==> config.mk <==
export PLATFORM = ihp-sg13g2
export DESIGN_NAME = bit_serializer
export DESIGN_NICKNAME = d
export VERILOG_FILES = /design/src/rtl/bit_serializer.sv
export SDC_FILE = /design/constraint.sdc
export NUM_CORES = 1
export LEC_CHECK = 0
export ABC_AREA = 1
export BUFFER_PORTS_ARGS = -buffer_cell sg13g2_buf_4
export CAP_MARGIN = 15
export CORE_MARGIN = 20
export CORE_UTILIZATION = 50
export DETAILED_ROUTE_END_ITERATION = 12
export GPL_TIMING_DRIVEN = 1
export PLACE_DENSITY = 0.76
export REMOVE_ABC_BUFFERS = 1
export SYNTH_ARGS = -nofsm -noshare
export SYNTH_HDL_FRONTEND = slang
export SYNTH_SLANG_ARGS = --single-unit
==> constraint.sdc <==
create_clock -name clk -period 1.1 [get_ports clk]
set_input_delay 0.22 -clock clk [delete_from_list [all_inputs] [get_ports clk]]
set_output_delay 0.22 -clock clk [all_outputs]
set_load 0.02 [all_outputs]
==> src/rtl/bit_serializer.sv <==
// Parallel-to-serial shifter with a one-entry holding register so back-to-back words stream gap-free.
// Optional even-parity trailer bit when PARITY_EN is defined.
module bit_serializer #(
    parameter int WIDTH     = 8,
    parameter bit MSB_FIRST = 1'b1
) (
    input  logic             clk,
    input  logic             reset,
    input  logic [WIDTH-1:0] data_in,
    input  logic             data_valid,
    output logic             data_ready,
    output logic             dout,
    output logic             dout_valid,
    output logic             busy,
    output logic             word_done
);

    localparam int CW = $clog2(WIDTH + 1);
    localparam logic [CW-1:0] LAST = CW'(WIDTH);
    localparam logic [CW-1:0] ONE  = CW'(1);
`ifdef PARITY_EN
    localparam bit PAR_ON = 1'b1;
`else
    localparam bit PAR_ON = 1'b0;
`endif

    // Handshake: a word moves on a rising edge where data_valid && data_ready;
    // the producer holds data_in steady until then.
    typedef enum logic [1:0] {
        IDLE  = 2'd0,
        SHIFT = 2'd1,
        PAR   = 2'd2
    } state_t;

    state_t           state;
    logic [WIDTH-1:0] shreg;
    logic [WIDTH-1:0] hold;
    logic             hold_full;
    logic [CW-1:0]    cnt;
`ifdef PARITY_EN
    logic             par_bit;
`endif

    logic             accept;
    logic             final_bit;
    logic             load_now;
    logic [WIDTH-1:0] load_word;

    function automatic logic first_bit(input logic [WIDTH-1:0] w);
        return MSB_FIRST ? w[WIDTH-1] : w[0];
    endfunction

    function automatic logic [WIDTH-1:0] remaining(input logic [WIDTH-1:0] w);
        return MSB_FIRST ? (w << 1) : (w >> 1);
    endfunction

    assign data_ready = reset & ~hold_full;
    assign busy       = (state != IDLE) | hold_full;
    assign accept     = data_valid & data_ready;

`ifdef PARITY_EN
    assign final_bit = (state == PAR);
`else
    assign final_bit = (state == SHIFT) && (cnt == LAST);
`endif

    // A held word always wins over a fresh one at the frame boundary; a fresh
    // word can only arrive there when hold is empty anyway.
    always_comb begin
        load_now  = 1'b0;
        load_word = data_in;
        if (state == IDLE) begin
            load_now = accept;
        end else if (final_bit) begin
            if (hold_full) begin
                load_now  = 1'b1;
                load_word = hold;
            end else begin
                load_now = accept;
            end
        end
    end

    always_ff @(posedge clk) begin
        if (!reset) begin
            state      <= IDLE;
            shreg      <= '0;
            cnt        <= '0;
            hold       <= '0;
            hold_full  <= 1'b0;
            dout       <= 1'b0;
            dout_valid <= 1'b0;
            word_done  <= 1'b0;
`ifdef PARITY_EN
            par_bit    <= 1'b0;
`endif
        end else begin
            if (load_now) begin
                state      <= SHIFT;
                dout       <= first_bit(load_word);
                shreg      <= remaining(load_word);
                cnt        <= ONE;
                dout_valid <= 1'b1;
                word_done  <= 1'b0;
`ifdef PARITY_EN
                par_bit    <= ^load_word;
`endif
                if (final_bit && hold_full) begin
                    hold_full <= 1'b0;
                end
            end else if (final_bit) begin
                state      <= IDLE;
                shreg      <= '0;
                cnt        <= '0;
                dout       <= 1'b0;
                dout_valid <= 1'b0;
                word_done  <= 1'b0;
            end else if (state == SHIFT) begin
`ifdef PARITY_EN
                if (cnt == LAST) begin
                    state     <= PAR;
                    dout      <= par_bit;
                    word_done <= 1'b1;
                end else
`endif
                begin
                    // cnt counts bits already presented, so it stops at WIDTH.
                    dout      <= first_bit(shreg);
                    shreg     <= remaining(shreg);
                    cnt       <= cnt + ONE;
                    word_done <= !PAR_ON && ((cnt + ONE) == LAST);
                end
            end

            if (accept && !load_now) begin
                hold      <= data_in;
                hold_full <= 1'b1;
            end
        end
    end

endmodule

==> flow_results.xml, run 1 <==
<?xml version="1.0" encoding="UTF-8"?>
<metrics>
  <group name="floorplan">
    <metric name="num_tap_cells" unit="">0</metric>
    <metric name="die_x" unit="um">110</metric>
    <metric name="die_height" unit="um">110</metric>
    <metric name="die_area" unit="um2">12100</metric>
    <metric name="initial_utilization" unit="">0.544</metric>
    <metric name="io_pins" unit="">16</metric>
    <metric name="fp.coreArea" unit="um2">4470</metric>
    <metric name="row_count" unit="">17</metric>
  </group>
  <group name="synthesis">
    <metric name="syn_avg_cell_area" unit="um2">14.0</metric>
    <metric name="synth.lib_cells_used.distinct" unit="">22</metric>
    <metric name="synth.cell_area" unit="um2">2430</metric>
    <metric name="yosys_warnings" unit="">1</metric>
    <metric name="synthesis.instances" unit="">174</metric>
    <metric name="synth-seq-area-share" unit="">0.463</metric>
    <metric name="synthFlopType" unit="">dfrbpq_1</metric>
    <metric name="number_of_synthesized_register_bits" unit="">23</metric>
  </group>
  <group name="global_routing">
    <metric name="pin_count_of_the_biggest_net_entering_global_routing" unit="">9</metric>
    <metric name="grt_first_pass_wirelength" unit="mm">7.21</metric>
    <metric name="grt_use_total" unit="">0.0529</metric>
    <metric name="antenna_found_initial" unit="">0</metric>
    <metric name="first_global_vias" unit="">1204</metric>
    <metric name="overflow" unit="">0</metric>
  </group>
  <group name="detailed_routing">
    <metric name="routed-wl-metal4" unit="um">147</metric>
    <metric name="antenna_violating_nets_post_route" unit="">0</metric>
    <metric name="routed_wire_length" unit="mm">4.50</metric>
    <metric name="first_pass_iters" unit="">4</metric>
    <metric name="wire_per_inst" unit="um">19.4</metric>
    <metric name="detailed_route_via_count" unit="">1208</metric>
    <metric name="metal3RoutedLength" unit="mm">1.82</metric>
    <metric name="drt_iter0_drc" unit="">77</metric>
    <metric name="drt_drc_violations_left" unit="">0</metric>
    <metric name="via_per_inst" unit="">5.21</metric>
    <metric name="detail_route.wirelength.metal2" unit="mm">2.53</metric>
  </group>
  <group name="cts">
    <metric name="cts_tree" unit="">done</metric>
    <metric name="clk_path_buf_depth" unit="">2</metric>
    <metric name="cts.sinks" unit="">23</metric>
    <metric name="cts-root-buf" unit="">buf_4</metric>
    <metric name="worstSkewPairLatency" unit="ps">190</metric>
    <metric name="cts_htree_levels" unit="">2</metric>
    <metric name="cts_buffers" unit="">5</metric>
    <metric name="ctsHoldBuffers" unit="">0</metric>
    <metric name="clkTransAtPathRegs" unit="ps">50</metric>
  </group>
  <group name="layout">
    <metric name="post_route_cells_drive_above_1_share" unit="">0.259</metric>
    <metric name="antenna_diode_count" unit="">0</metric>
    <metric name="layoutNonFillerInstCount" unit="">232</metric>
    <metric name="fillerInstances" unit="">222</metric>
    <metric name="syn2layout_area_growth" unit="%">25.6</metric>
    <metric name="postLayoutCoreUtil" unit="">0.684</metric>
    <metric name="nets" unit="">244</metric>
  </group>
  <group name="sta">
    <metric name="fmaxAchievable" unit="MHz">913</metric>
    <metric name="rsz0062_at_grt" unit="">yes</metric>
    <metric name="fin_crit" unit="ps">1100</metric>
    <metric name="finalHoldViolCount" unit="">0</metric>
    <metric name="finalCritPeriodShare" unit="">0.996</metric>
    <metric name="finalMaxSlewViolations" unit="">0</metric>
    <metric name="worst-slew-pin-transition" unit="ps">168</metric>
    <metric name="pins_over_their_fanout_limit" unit="">0</metric>
    <metric name="finalSetupViolations" unit="">0</metric>
    <metric name="final_critical_path_setup_slack" unit="ps">4.39</metric>
    <metric name="skew" unit="ps">4.71</metric>
    <metric name="timing.max_slew.rel_slack" unit="">0.933</metric>
  </group>
  <group name="worst_setup_path">
    <metric name="timing.critical_path.to_type" unit="">register</metric>
    <metric name="cp_data_required_time" unit="ps">1170</metric>
    <metric name="setup.worst_path.class" unit="">reg2reg</metric>
    <metric name="r2r_start" unit="">state[0]</metric>
    <metric name="cp_launch_type" unit="">register</metric>
    <metric name="worst-path-max-fanout" unit="">8</metric>
    <metric name="r2r_setup_slack" unit="ps">4</metric>
    <metric name="reg2regPathDepth" unit="">8</metric>
    <metric name="data_arrival_at_the_endpoint_of_the_critical_path" unit="ps">1170</metric>
    <metric name="critical_path.reg2reg.endpoint" unit="">shreg[1]</metric>
  </group>
  <group name="run">
    <metric name="max-cap-violations" unit="">0</metric>
  </group>
  <group name="pwr">
    <metric name="internal_power" unit="mW">1.44</metric>
    <metric name="power_density" unit="nW/um2">572</metric>
    <metric name="switching_component_of_the_power" unit="mW">0.309</metric>
    <metric name="leakage" unit="nW">106</metric>
    <metric name="seq_power_share" unit="">0.680</metric>
    <metric name="sw_frac_of_total" unit="">0.176</metric>
    <metric name="clockPowerShare" unit="">0.200</metric>
    <metric name="combinationalPowerShare" unit="">0.121</metric>
    <metric name="totalPowerFinal" unit="mW">1.75</metric>
    <metric name="power.ir.vdd_worst" unit="mV">4.62</metric>
  </group>
  <group name="place">
    <metric name="dp.final_hpwl" unit="mm">3.48</metric>
    <metric name="pre_cts_slack" unit="ps">-10.5</metric>
    <metric name="buffer_ports.inserted" unit="">15</metric>
    <metric name="placed_cells" unit="">221</metric>
    <metric name="place_congestion" unit="">0.484</metric>
  </group>
  <group name="min_path">
    <metric name="min_delay_worst_endpoint" unit="">shreg[7]</metric>
    <metric name="hold_path_startpoint" unit="">reset</metric>
    <metric name="min_path_cells" unit="">2</metric>
    <metric name="hp-class" unit="">in2reg</metric>
  </group>
  <group name="status">
    <metric name="outcome" unit="">completed</metric>
  </group>
</metrics>
-- how the worst max path moves through the flow --
stage,from,endpoint,slack (ps),cells past startpoint
global route,state[0],shreg[1],-70,8
finish,state[0],shreg[1],4,8
floorplan,state[0],dout,-150,9
CTS,state[0],shreg[1],5,8
global placement,reset,shreg[7],30,10
detailed placement,reset,shreg[4],-10,11
-- cell type report --
class                           instances  area, um2  share of cell area
Multi-Input combinational cell        126       1160               0.378
Inverter                               16       99.8              0.0326
Timing Repair Buffer                   38        425               0.139
Sequential cell                        23       1130               0.370
Tie cell                               23        167              0.0546
Clock buffer                            5       72.6              0.0237
Clock inverter                          1       5.44             0.00178
-- critical path: stages, from the launching register on --
cell	delay, ps
dfrbpq_2	200
inv_4	30
nor3_2	130
nand3_1	130
buf_4	120
buf_2	80
o21ai_1	120
nand2_1	90
a21oi_1	70
-- per-layer routing --
layer,part of all wire,global-route usage,vias to the layer above
Metal5,0,0,-
Metal4,0.033,0,0
Metal3,0.40,0.0756,29
Metal2,0.56,0.145,507
Metal1,-,-,672
-- power groups by stage --
stage | clock network (mW) | logic (mW) | registers [mW]
6_report | 0.350 | 0.211 | 1.19
5_1_grt | 0.393 | 0.233 | 1.19
4_1_cts | 0.365 | 0.197 | 1.19
3_5_place_dp | 0 | 0.195 | 1.20
3_3_place_gp | 0 | 0.190 | 1.20
2_1_floorplan | 0 | 0.109 | 1.20
-- registers in the layout, summed over array words and instances (netlist names) --
name	count
cnt	4
dout	1
hold	8
hold_full	1
shreg	7
state	1
word_done	1
-- through the flow --
| stage | hold WS, ps | setup TNS, ps | cell area [um2] |
|---|---|---|---|
| 2_1_floorplan | 265 | -1160 | 2510 |
| 3_3_place_gp | 277 | 0 | 2890 |
| 3_5_place_dp | 284 | -10.5 | 2890 |
| 4_1_cts | 203 | 0 | 2970 |
| 5_1_grt | 198 | -322 | 3060 |
| 6_report | 211 | 0 | 3060 |
-- synthesized netlist by cell type (3+ instances only) --
| master | instances | area (um2) |
|---|---|---|
| inv_1 | 13 | 70.8 |
| buf_1 | 4 | 29.0 |
| nand2_2 | 3 | 32.7 |
| dfrbpq_1 | 23 | 1130 |
| o21ai_1 | 11 | 99.8 |
| nand2_1 | 44 | 319 |
| nor2_2 | 3 | 32.7 |
| nor2_1 | 6 | 43.5 |
| nand3_1 | 9 | 81.6 |
| nand4_1 | 7 | 76.2 |
| nor2b_2 | 7 | 88.9 |
| a21oi_1 | 15 | 136 |
| nor2b_1 | 16 | 145 |
-- timing repair --
| item | 4_1_cts | 5_1_grt |
|---|---|---|
| setup buffers | 0 | 5 |
| endpoints found under the hold margin | 0 | 0 |
| gates cloned | 0 | 0 |
| gates resized for setup | 1 | 17 |
| pin swaps | 1 | 7 |
| setup endpoints to repair | 1 | 10 |
-- cell usage in the layout, fill, tap and decap left out, types with 2 or more instances in the layout --
cell type	count
nand2_1	39
tiehi	23
buf_4	22
dfrbpq_1	20
buf_1	15
inv_1	14
a21oi_1	14
nor2b_2	12
o21ai_1	11
nor2b_1	11
nand3_1	9
nand2_2	8
nand4_1	7
nor2_1	6
buf_2	5
nor2_2	3
dfrbpq_2	3
inv_4	2
nor3_2	2
nor3_1	2
-- cell families (layout without fill, tap and decap cells) --
group / Yosys count / in the layout / share of synthesized area
AND/OR/NAND/NOR: 100 / 100 / 0.361
AO/OA/AOI/OAI: 26 / 26 / 0.0969
buffers and inverters: 24 / 60 / 0.0760
flip-flops: 23 / 23 / 0.463
other: 1 / 23 / 0.00298
Note: power is estimated with default switching activity, not from simulation.
==> run 2, diff against run 1 <==
Settings changed: ABC_AREA 1 to not set, PLACE_DENSITY 0.76 to 0.77.
==> flow_results.xml, run 2 <==
<?xml version="1.0" encoding="UTF-8"?>
<metrics>
  <group name="layout">
    <metric name="largest_register" unit="">hold</metric>
    <metric name="mostFrequentLayoutCells" unit="">a21oi_1, tiehi, dfrbpq_1, o21ai_1, buf_4</metric>
    <metric name="post_route_cells_drive_above_1_share" unit="">0.170</metric>
    <metric name="nets" unit="">200</metric>
    <metric name="layout_top_registers" unit="">hold: 8 flops, shreg: 7 flops, cnt: 4 flops</metric>
    <metric name="largest_register_ff_count" unit="">8</metric>
    <metric name="antenna_diode_count" unit="">0</metric>
    <metric name="fillerInstances" unit="">205</metric>
    <metric name="syn2layout_area_growth" unit="%">21.2</metric>
  </group>
  <group name="sta">
    <metric name="setup_total_negative_slack" unit="ps">0</metric>
    <metric name="hold_slack" unit="ps">192</metric>
    <metric name="timing.max_slew.rel_slack" unit="">0.918</metric>
    <metric name="worst-slew-pin-transition" unit="ps">207</metric>
    <metric name="finalSetupViolations" unit="">0</metric>
    <metric name="fin_crit" unit="ps">1020</metric>
    <metric name="final_critical_path_setup_slack" unit="ps">77.5</metric>
    <metric name="skew" unit="ps">3.94</metric>
    <metric name="pins_over_their_fanout_limit" unit="">0</metric>
    <metric name="finalHoldViolCount" unit="">0</metric>
    <metric name="finalMaxSlewViolations" unit="">0</metric>
    <metric name="finalCritPeriodShare" unit="">0.930</metric>
    <metric name="fmaxAchievable" unit="MHz">978</metric>
    <metric name="rsz0062_at_grt" unit="">no</metric>
  </group>
  <group name="place">
    <metric name="place_congestion" unit="">0.474</metric>
    <metric name="dp.final_hpwl" unit="mm">3.44</metric>
    <metric name="pre_cts_slack" unit="ps">-1.52</metric>
    <metric name="buffer_ports.inserted" unit="">15</metric>
  </group>
  <group name="synthesis">
    <metric name="synth_top_cell_area_share" unit="">0.507</metric>
    <metric name="synth-simple-area-share" unit="">0.182</metric>
    <metric name="yosys_warnings" unit="">1</metric>
    <metric name="post_synthesis_xor_xnor_area_fraction" unit="">0.0131</metric>
    <metric name="synth_commonest_cells" unit="">a21oi_1, dfrbpq_1, o21ai_1</metric>
    <metric name="muxShareOfSynthArea" unit="">0</metric>
    <metric name="synth_compound_gate_area_share" unit="">0.231</metric>
    <metric name="syn_avg_cell_area" unit="um2">16.6</metric>
    <metric name="synthFlopType" unit="">dfrbpq_1</metric>
    <metric name="synth.cell_area" unit="um2">2220</metric>
    <metric name="synthesis.instances" unit="">134</metric>
    <metric name="number_of_synthesized_register_bits" unit="">23</metric>
    <metric name="yosysTopAreaCell" unit="">dfrbpq_1</metric>
    <metric name="largest_family_of_logic_cells_by_synthesized_area" unit="">compound AO/OA/AOI/OAI gates</metric>
    <metric name="yosys-top-cells-area" unit="">dfrbpq_1, a21oi_1, o21ai_1</metric>
    <metric name="synth.lib_cells_used.distinct" unit="">27</metric>
    <metric name="synth-seq-area-share" unit="">0.507</metric>
  </group>
  <group name="floorplan">
    <metric name="die_height" unit="um">107</metric>
    <metric name="row_count" unit="">16</metric>
    <metric name="num_tap_cells" unit="">0</metric>
    <metric name="fp.coreArea" unit="um2">4010</metric>
    <metric name="initial_utilization" unit="">0.554</metric>
    <metric name="die_x" unit="um">107</metric>
    <metric name="die_area" unit="um2">11400</metric>
    <metric name="io_pins" unit="">16</metric>
  </group>
  <group name="global_routing">
    <metric name="grt_first_pass_wirelength" unit="mm">7.02</metric>
    <metric name="grt_use_total" unit="">0.0578</metric>
    <metric name="overflow" unit="">0</metric>
    <metric name="pin_count_of_the_biggest_net_entering_global_routing" unit="">9</metric>
    <metric name="first_global_vias" unit="">1118</metric>
    <metric name="antenna_found_initial" unit="">0</metric>
  </group>
  <group name="detailed_routing">
    <metric name="drt_iter0_drc" unit="">122</metric>
    <metric name="wire_per_inst" unit="um">23.3</metric>
    <metric name="detailed_route_via_count" unit="">1141</metric>
    <metric name="antenna_violating_nets_post_route" unit="">0</metric>
    <metric name="drt_drc_violations_left" unit="">0</metric>
    <metric name="via_per_inst" unit="">6.07</metric>
    <metric name="first_pass_iters" unit="">4</metric>
    <metric name="routed_wire_length" unit="mm">4.37</metric>
  </group>
  <group name="cts">
    <metric name="cts_htree_levels" unit="">2</metric>
    <metric name="worstSkewPairLatency" unit="ps">200</metric>
    <metric name="cts_tree" unit="">done</metric>
    <metric name="cts.sinks" unit="">23</metric>
    <metric name="ctsHoldBuffers" unit="">0</metric>
    <metric name="clkTransAtPathRegs" unit="ps">60</metric>
    <metric name="cts_buffers" unit="">5</metric>
    <metric name="clk_path_buf_depth" unit="">2</metric>
    <metric name="cts-root-buf" unit="">buf_2</metric>
  </group>
  <group name="worst_setup_path">
    <metric name="timing.critical_path.to_type" unit="">primary output</metric>
    <metric name="worst-path-max-fanout" unit="">8</metric>
    <metric name="setup.worst_path.class" unit="">reg2out</metric>
    <metric name="cp_data_required_time" unit="ps">880</metric>
    <metric name="cp_launch_type" unit="">register</metric>
    <metric name="data_arrival_at_the_endpoint_of_the_critical_path" unit="ps">800</metric>
  </group>
  <group name="pwr">
    <metric name="power_density" unit="nW/um2">612</metric>
    <metric name="power.ir.vdd_worst" unit="mV">4.71</metric>
    <metric name="leakage" unit="nW">94.9</metric>
  </group>
  <group name="run">
    <metric name="max-cap-violations" unit="">0</metric>
  </group>
  <group name="min_path">
    <metric name="hp-class" unit="">in2reg</metric>
  </group>
  <group name="status">
    <metric name="outcome" unit="">completed</metric>
  </group>
</metrics>
## run 2: cell types whose count changed after synthesis, sizes merged, moves of 4 or more
cell / delta
nand2: -39
nand3: +5
nor2b: -21
a221oi: +4
o21ai: +7
inv: -14
nand4: -6
and2: +7
a21oi: +8
a22oi: +4
## run 2: power breakdown
group | total (mW) | internal (mW) | switching [mW]
registers | 1.19 | 1.17 | 0.0183
logic | 0.192 | 0.0799 | 0.112
clock network | 0.266 | 0.0937 | 0.172
total | 1.65 | 1.34 | 0.302
## run 2: layout make-up
| type | count | area (um2) | area share |
|---|---|---|---|
| timing repair buffer | 35 | 381 | 0.142 |
| sequential | 23 | 1130 | 0.420 |
| tie | 23 | 167 | 0.0620 |
| multi-input combinational | 99 | 947 | 0.352 |
| inverter | 2 | 14.5 | 0.00539 |
| clock inverter | 1 | 5.44 | 0.00202 |
| clock buffer | 5 | 45.4 | 0.0169 |
## run 2: worst paths after layout
path | startpoint | to | slack [ps] | cells past startpoint
max | state[0] | busy | 80 | 4
min | data_in[6] | shreg[7] | 190 | 3
max reg2reg | cnt[0] | hold[5] | 110 | 5
min reg2reg | cnt[3] | cnt[3] | 320 | 2
## run 2: stage by stage
| step | total power [mW] | std cells | util | instance area (um2) |
|---|---|---|---|---|
| 4_1_cts | 1.64 | 186 | 0.663 | 2660 |
| 3_3_place_gp | 1.38 | 180 | 0.650 | 2610 |
| 5_1_grt | 1.70 | 188 | 0.672 | 2690 |
| 3_5_place_dp | 1.39 | 180 | 0.650 | 2610 |
| 6_report | 1.65 | 188 | 0.672 | 2690 |
| 2_1_floorplan | 1.30 | 147 | - | 2260 |
## run 2: cells by family (layout without fill, tap and decap cells)
family	after synthesis	after routing
xor+xnor	2	2
other cells	1	23
flops	23	23
compound gates	52	52
buf+inv	11	43
simple gates	45	45
## run 2: critical path, stage by stage (launching register included)
cell      delay, ps
dfrbpq_2        210
buf_4           110
buf_1           100
or2_1            90
buf_4           100
## run 2: metal layers
layer | vias to the layer above | wire length [um] | global-route usage
Metal1 | 583 | - | -
Metal2 | 514 | 2260 | 0.157
Metal3 | 44 | 1870 | 0.0833
Metal4 | 0 | 237 | 0.000438
Metal5 | - | 0 | 0
## run 2: what timing repair did
| action | 4_1_cts | 5_1_grt |
|---|---|---|
| setup buffers | 0 | 2 |
| resized for setup | 0 | 5 |
| setup endpoints to repair | 0 | 10 |
==> run 3, diff against run 2 <==
Settings changed: REMOVE_ABC_BUFFERS 1 to not set.
==> flow_results.xml, run 3 (synthesis results as in run 2) <==
<?xml version="1.0" encoding="UTF-8"?>
<metrics>
  <group name="layout">
    <metric name="largest_register" unit="">hold</metric>
    <metric name="fillerInstances" unit="">212</metric>
    <metric name="post_route_cells_drive_above_1_share" unit="">0.158</metric>
    <metric name="syn2layout_area_growth" unit="%">19.4</metric>
    <metric name="largest_register_ff_count" unit="">8</metric>
    <metric name="layout_top_registers" unit="">hold: 8 flops, shreg: 7 flops, cnt: 4 flops</metric>
    <metric name="layoutNonFillerInstCount" unit="">184</metric>
    <metric name="final_cell_area" unit="um2">2650</metric>
    <metric name="mostFrequentLayoutCells" unit="">a21oi_1, dfrbpq_1, tiehi, o21ai_1, buf_4</metric>
    <metric name="antenna_diode_count" unit="">0</metric>
    <metric name="nets" unit="">196</metric>
  </group>
  <group name="cts">
    <metric name="worstSkewPairLatency" unit="ps">200</metric>
    <metric name="cts.sinks" unit="">23</metric>
    <metric name="clkTransAtPathRegs" unit="ps">60</metric>
    <metric name="cts_tree" unit="">done</metric>
    <metric name="cts_buffers" unit="">5</metric>
    <metric name="ctsHoldBuffers" unit="">0</metric>
    <metric name="cts_htree_levels" unit="">2</metric>
    <metric name="clk_path_buf_depth" unit="">2</metric>
    <metric name="cts-root-buf" unit="">buf_2</metric>
  </group>
  <group name="worst_setup_path">
    <metric name="cp_launch_type" unit="">register</metric>
    <metric name="critical_path.reg2reg.endpoint" unit="">hold[1]</metric>
    <metric name="cp_data_required_time" unit="ps">1170</metric>
    <metric name="timing.critical_path.to_type" unit="">register</metric>
    <metric name="r2r_start" unit="">hold_full</metric>
    <metric name="setup.worst_path.class" unit="">reg2reg</metric>
    <metric name="critical_path.startpoint" unit="">hold_full</metric>
    <metric name="r2r_setup_slack" unit="ps">120</metric>
    <metric name="reg2regPathDepth" unit="">5</metric>
    <metric name="data_arrival_at_the_endpoint_of_the_critical_path" unit="ps">1060</metric>
    <metric name="worst-path-max-fanout" unit="">8</metric>
  </group>
  <group name="floorplan">
    <metric name="die_area" unit="um2">11400</metric>
    <metric name="fp.coreArea" unit="um2">4010</metric>
    <metric name="io_pins" unit="">16</metric>
    <metric name="row_count" unit="">16</metric>
    <metric name="die_x" unit="um">107</metric>
    <metric name="die_height" unit="um">107</metric>
    <metric name="initial_utilization" unit="">0.554</metric>
    <metric name="num_tap_cells" unit="">0</metric>
  </group>
  <group name="detailed_routing">
    <metric name="detailed_route_via_count" unit="">1111</metric>
    <metric name="detail_route.wirelength.metal2" unit="mm">2.16</metric>
    <metric name="routed_wire_length" unit="mm">4.03</metric>
    <metric name="routed-wl-metal4" unit="um">115</metric>
    <metric name="wire_per_inst" unit="um">21.9</metric>
    <metric name="drt_iter0_drc" unit="">84</metric>
    <metric name="via_per_inst" unit="">6.04</metric>
    <metric name="metal3RoutedLength" unit="mm">1.75</metric>
    <metric name="first_pass_iters" unit="">4</metric>
    <metric name="drt_drc_violations_left" unit="">0</metric>
    <metric name="antenna_violating_nets_post_route" unit="">0</metric>
  </group>
  <group name="sta">
    <metric name="finalMaxSlewViolations" unit="">0</metric>
    <metric name="hold_slack" unit="ps">193</metric>
    <metric name="rsz0062_at_grt" unit="">no</metric>
    <metric name="finalCritPeriodShare" unit="">0.895</metric>
    <metric name="final_critical_path_setup_slack" unit="ps">115</metric>
    <metric name="finalHoldViolCount" unit="">0</metric>
    <metric name="timing.max_slew.rel_slack" unit="">0.928</metric>
    <metric name="fin_crit" unit="ps">985</metric>
    <metric name="finalSetupViolations" unit="">0</metric>
    <metric name="skew" unit="ps">2.36</metric>
    <metric name="fmaxAchievable" unit="MHz">1020</metric>
    <metric name="setup_total_negative_slack" unit="ps">0</metric>
    <metric name="pins_over_their_fanout_limit" unit="">0</metric>
    <metric name="worst-slew-pin-transition" unit="ps">181</metric>
  </group>
  <group name="place">
    <metric name="placed_cells" unit="">177</metric>
    <metric name="place_congestion" unit="">0.472</metric>
    <metric name="buffer_ports.inserted" unit="">15</metric>
    <metric name="pre_cts_slack" unit="ps">14.9</metric>
    <metric name="placed_cell_area" unit="um2">2580</metric>
    <metric name="dp.final_hpwl" unit="mm">3.13</metric>
  </group>
  <group name="pwr">
    <metric name="power.ir.vdd_worst" unit="mV">4.04</metric>
    <metric name="power_density" unit="nW/um2">616</metric>
    <metric name="leakage" unit="nW">96.9</metric>
  </group>
  <group name="global_routing">
    <metric name="grt_use_total" unit="">0.0552</metric>
    <metric name="grt_first_pass_wirelength" unit="mm">6.67</metric>
    <metric name="first_global_vias" unit="">1136</metric>
    <metric name="pin_count_of_the_biggest_net_entering_global_routing" unit="">9</metric>
    <metric name="overflow" unit="">0</metric>
    <metric name="antenna_found_initial" unit="">0</metric>
  </group>
  <group name="run">
    <metric name="max-cap-violations" unit="">0</metric>
  </group>
  <group name="min_path">
    <metric name="min_delay_worst_endpoint" unit="">shreg[7]</metric>
    <metric name="hold_path_startpoint" unit="">data_in[6]</metric>
    <metric name="hp-class" unit="">in2reg</metric>
    <metric name="min_path_cells" unit="">3</metric>
  </group>
  <group name="status">
    <metric name="outcome" unit="">completed</metric>
  </group>
</metrics>
[run 3: power by group]
part           switching (mW)  internal, mW  total (mW)
Clock                   0.168        0.0936       0.262
Sequential             0.0183          1.17        1.19
Combinational           0.106        0.0756       0.182
Total                   0.292          1.34        1.63
[run 3: what timing repair did]
item	4_1_cts	5_1_grt
gates resized for setup	0	2
setup endpoints to repair	0	9
setup buffers	0	1
[run 3: final cells by class]
class | count | area [um2] | share of cell area
tie | 23 | 167 | 0.0630
timing repair buffer | 31 | 345 | 0.130
inverter | 2 | 14.5 | 0.00548
clock buffer | 5 | 45.4 | 0.0171
multi-input combinational | 99 | 947 | 0.357
sequential | 23 | 1130 | 0.425
clock inverter | 1 | 5.44 | 0.00205
[run 3: through the flow]
| step | utilization | power, mW |
|---|---|---|
| 2_1_floorplan | - | 1.32 |
| 3_3_place_gp | 0.644 | 1.38 |
| 3_5_place_dp | 0.644 | 1.38 |
| 4_1_cts | 0.657 | 1.63 |
| 5_1_grt | 0.662 | 1.70 |
| 6_report | 0.662 | 1.63 |
[run 3: critical path, cell delays in order, from the launching register on]
cell and delay [ps]:
dfrbpq_1 220, nand2b_1 150, nor2_2 100, buf_1 180
nand3_1 120, a21oi_1 90
[run 3: how the worst max path moves through the flow]
stage,to,slack [ps],cells past startpoint
after CTS,busy,50,3
final,hold[1],120,5
after floorplan,hold[4],140,7
after global placement,shreg[4],50,5
after detailed placement,shreg[4],10,5
after global routing,hold[2],4,5
[run 3: routing by layer]
metal	global-route usage	share of wire	up-vias
Metal3	0.0813	0.43	26
Metal5	0	0.0022	-
Metal1	-	-	578
Metal4	0	0.029	2
Metal2	0.148	0.54	505
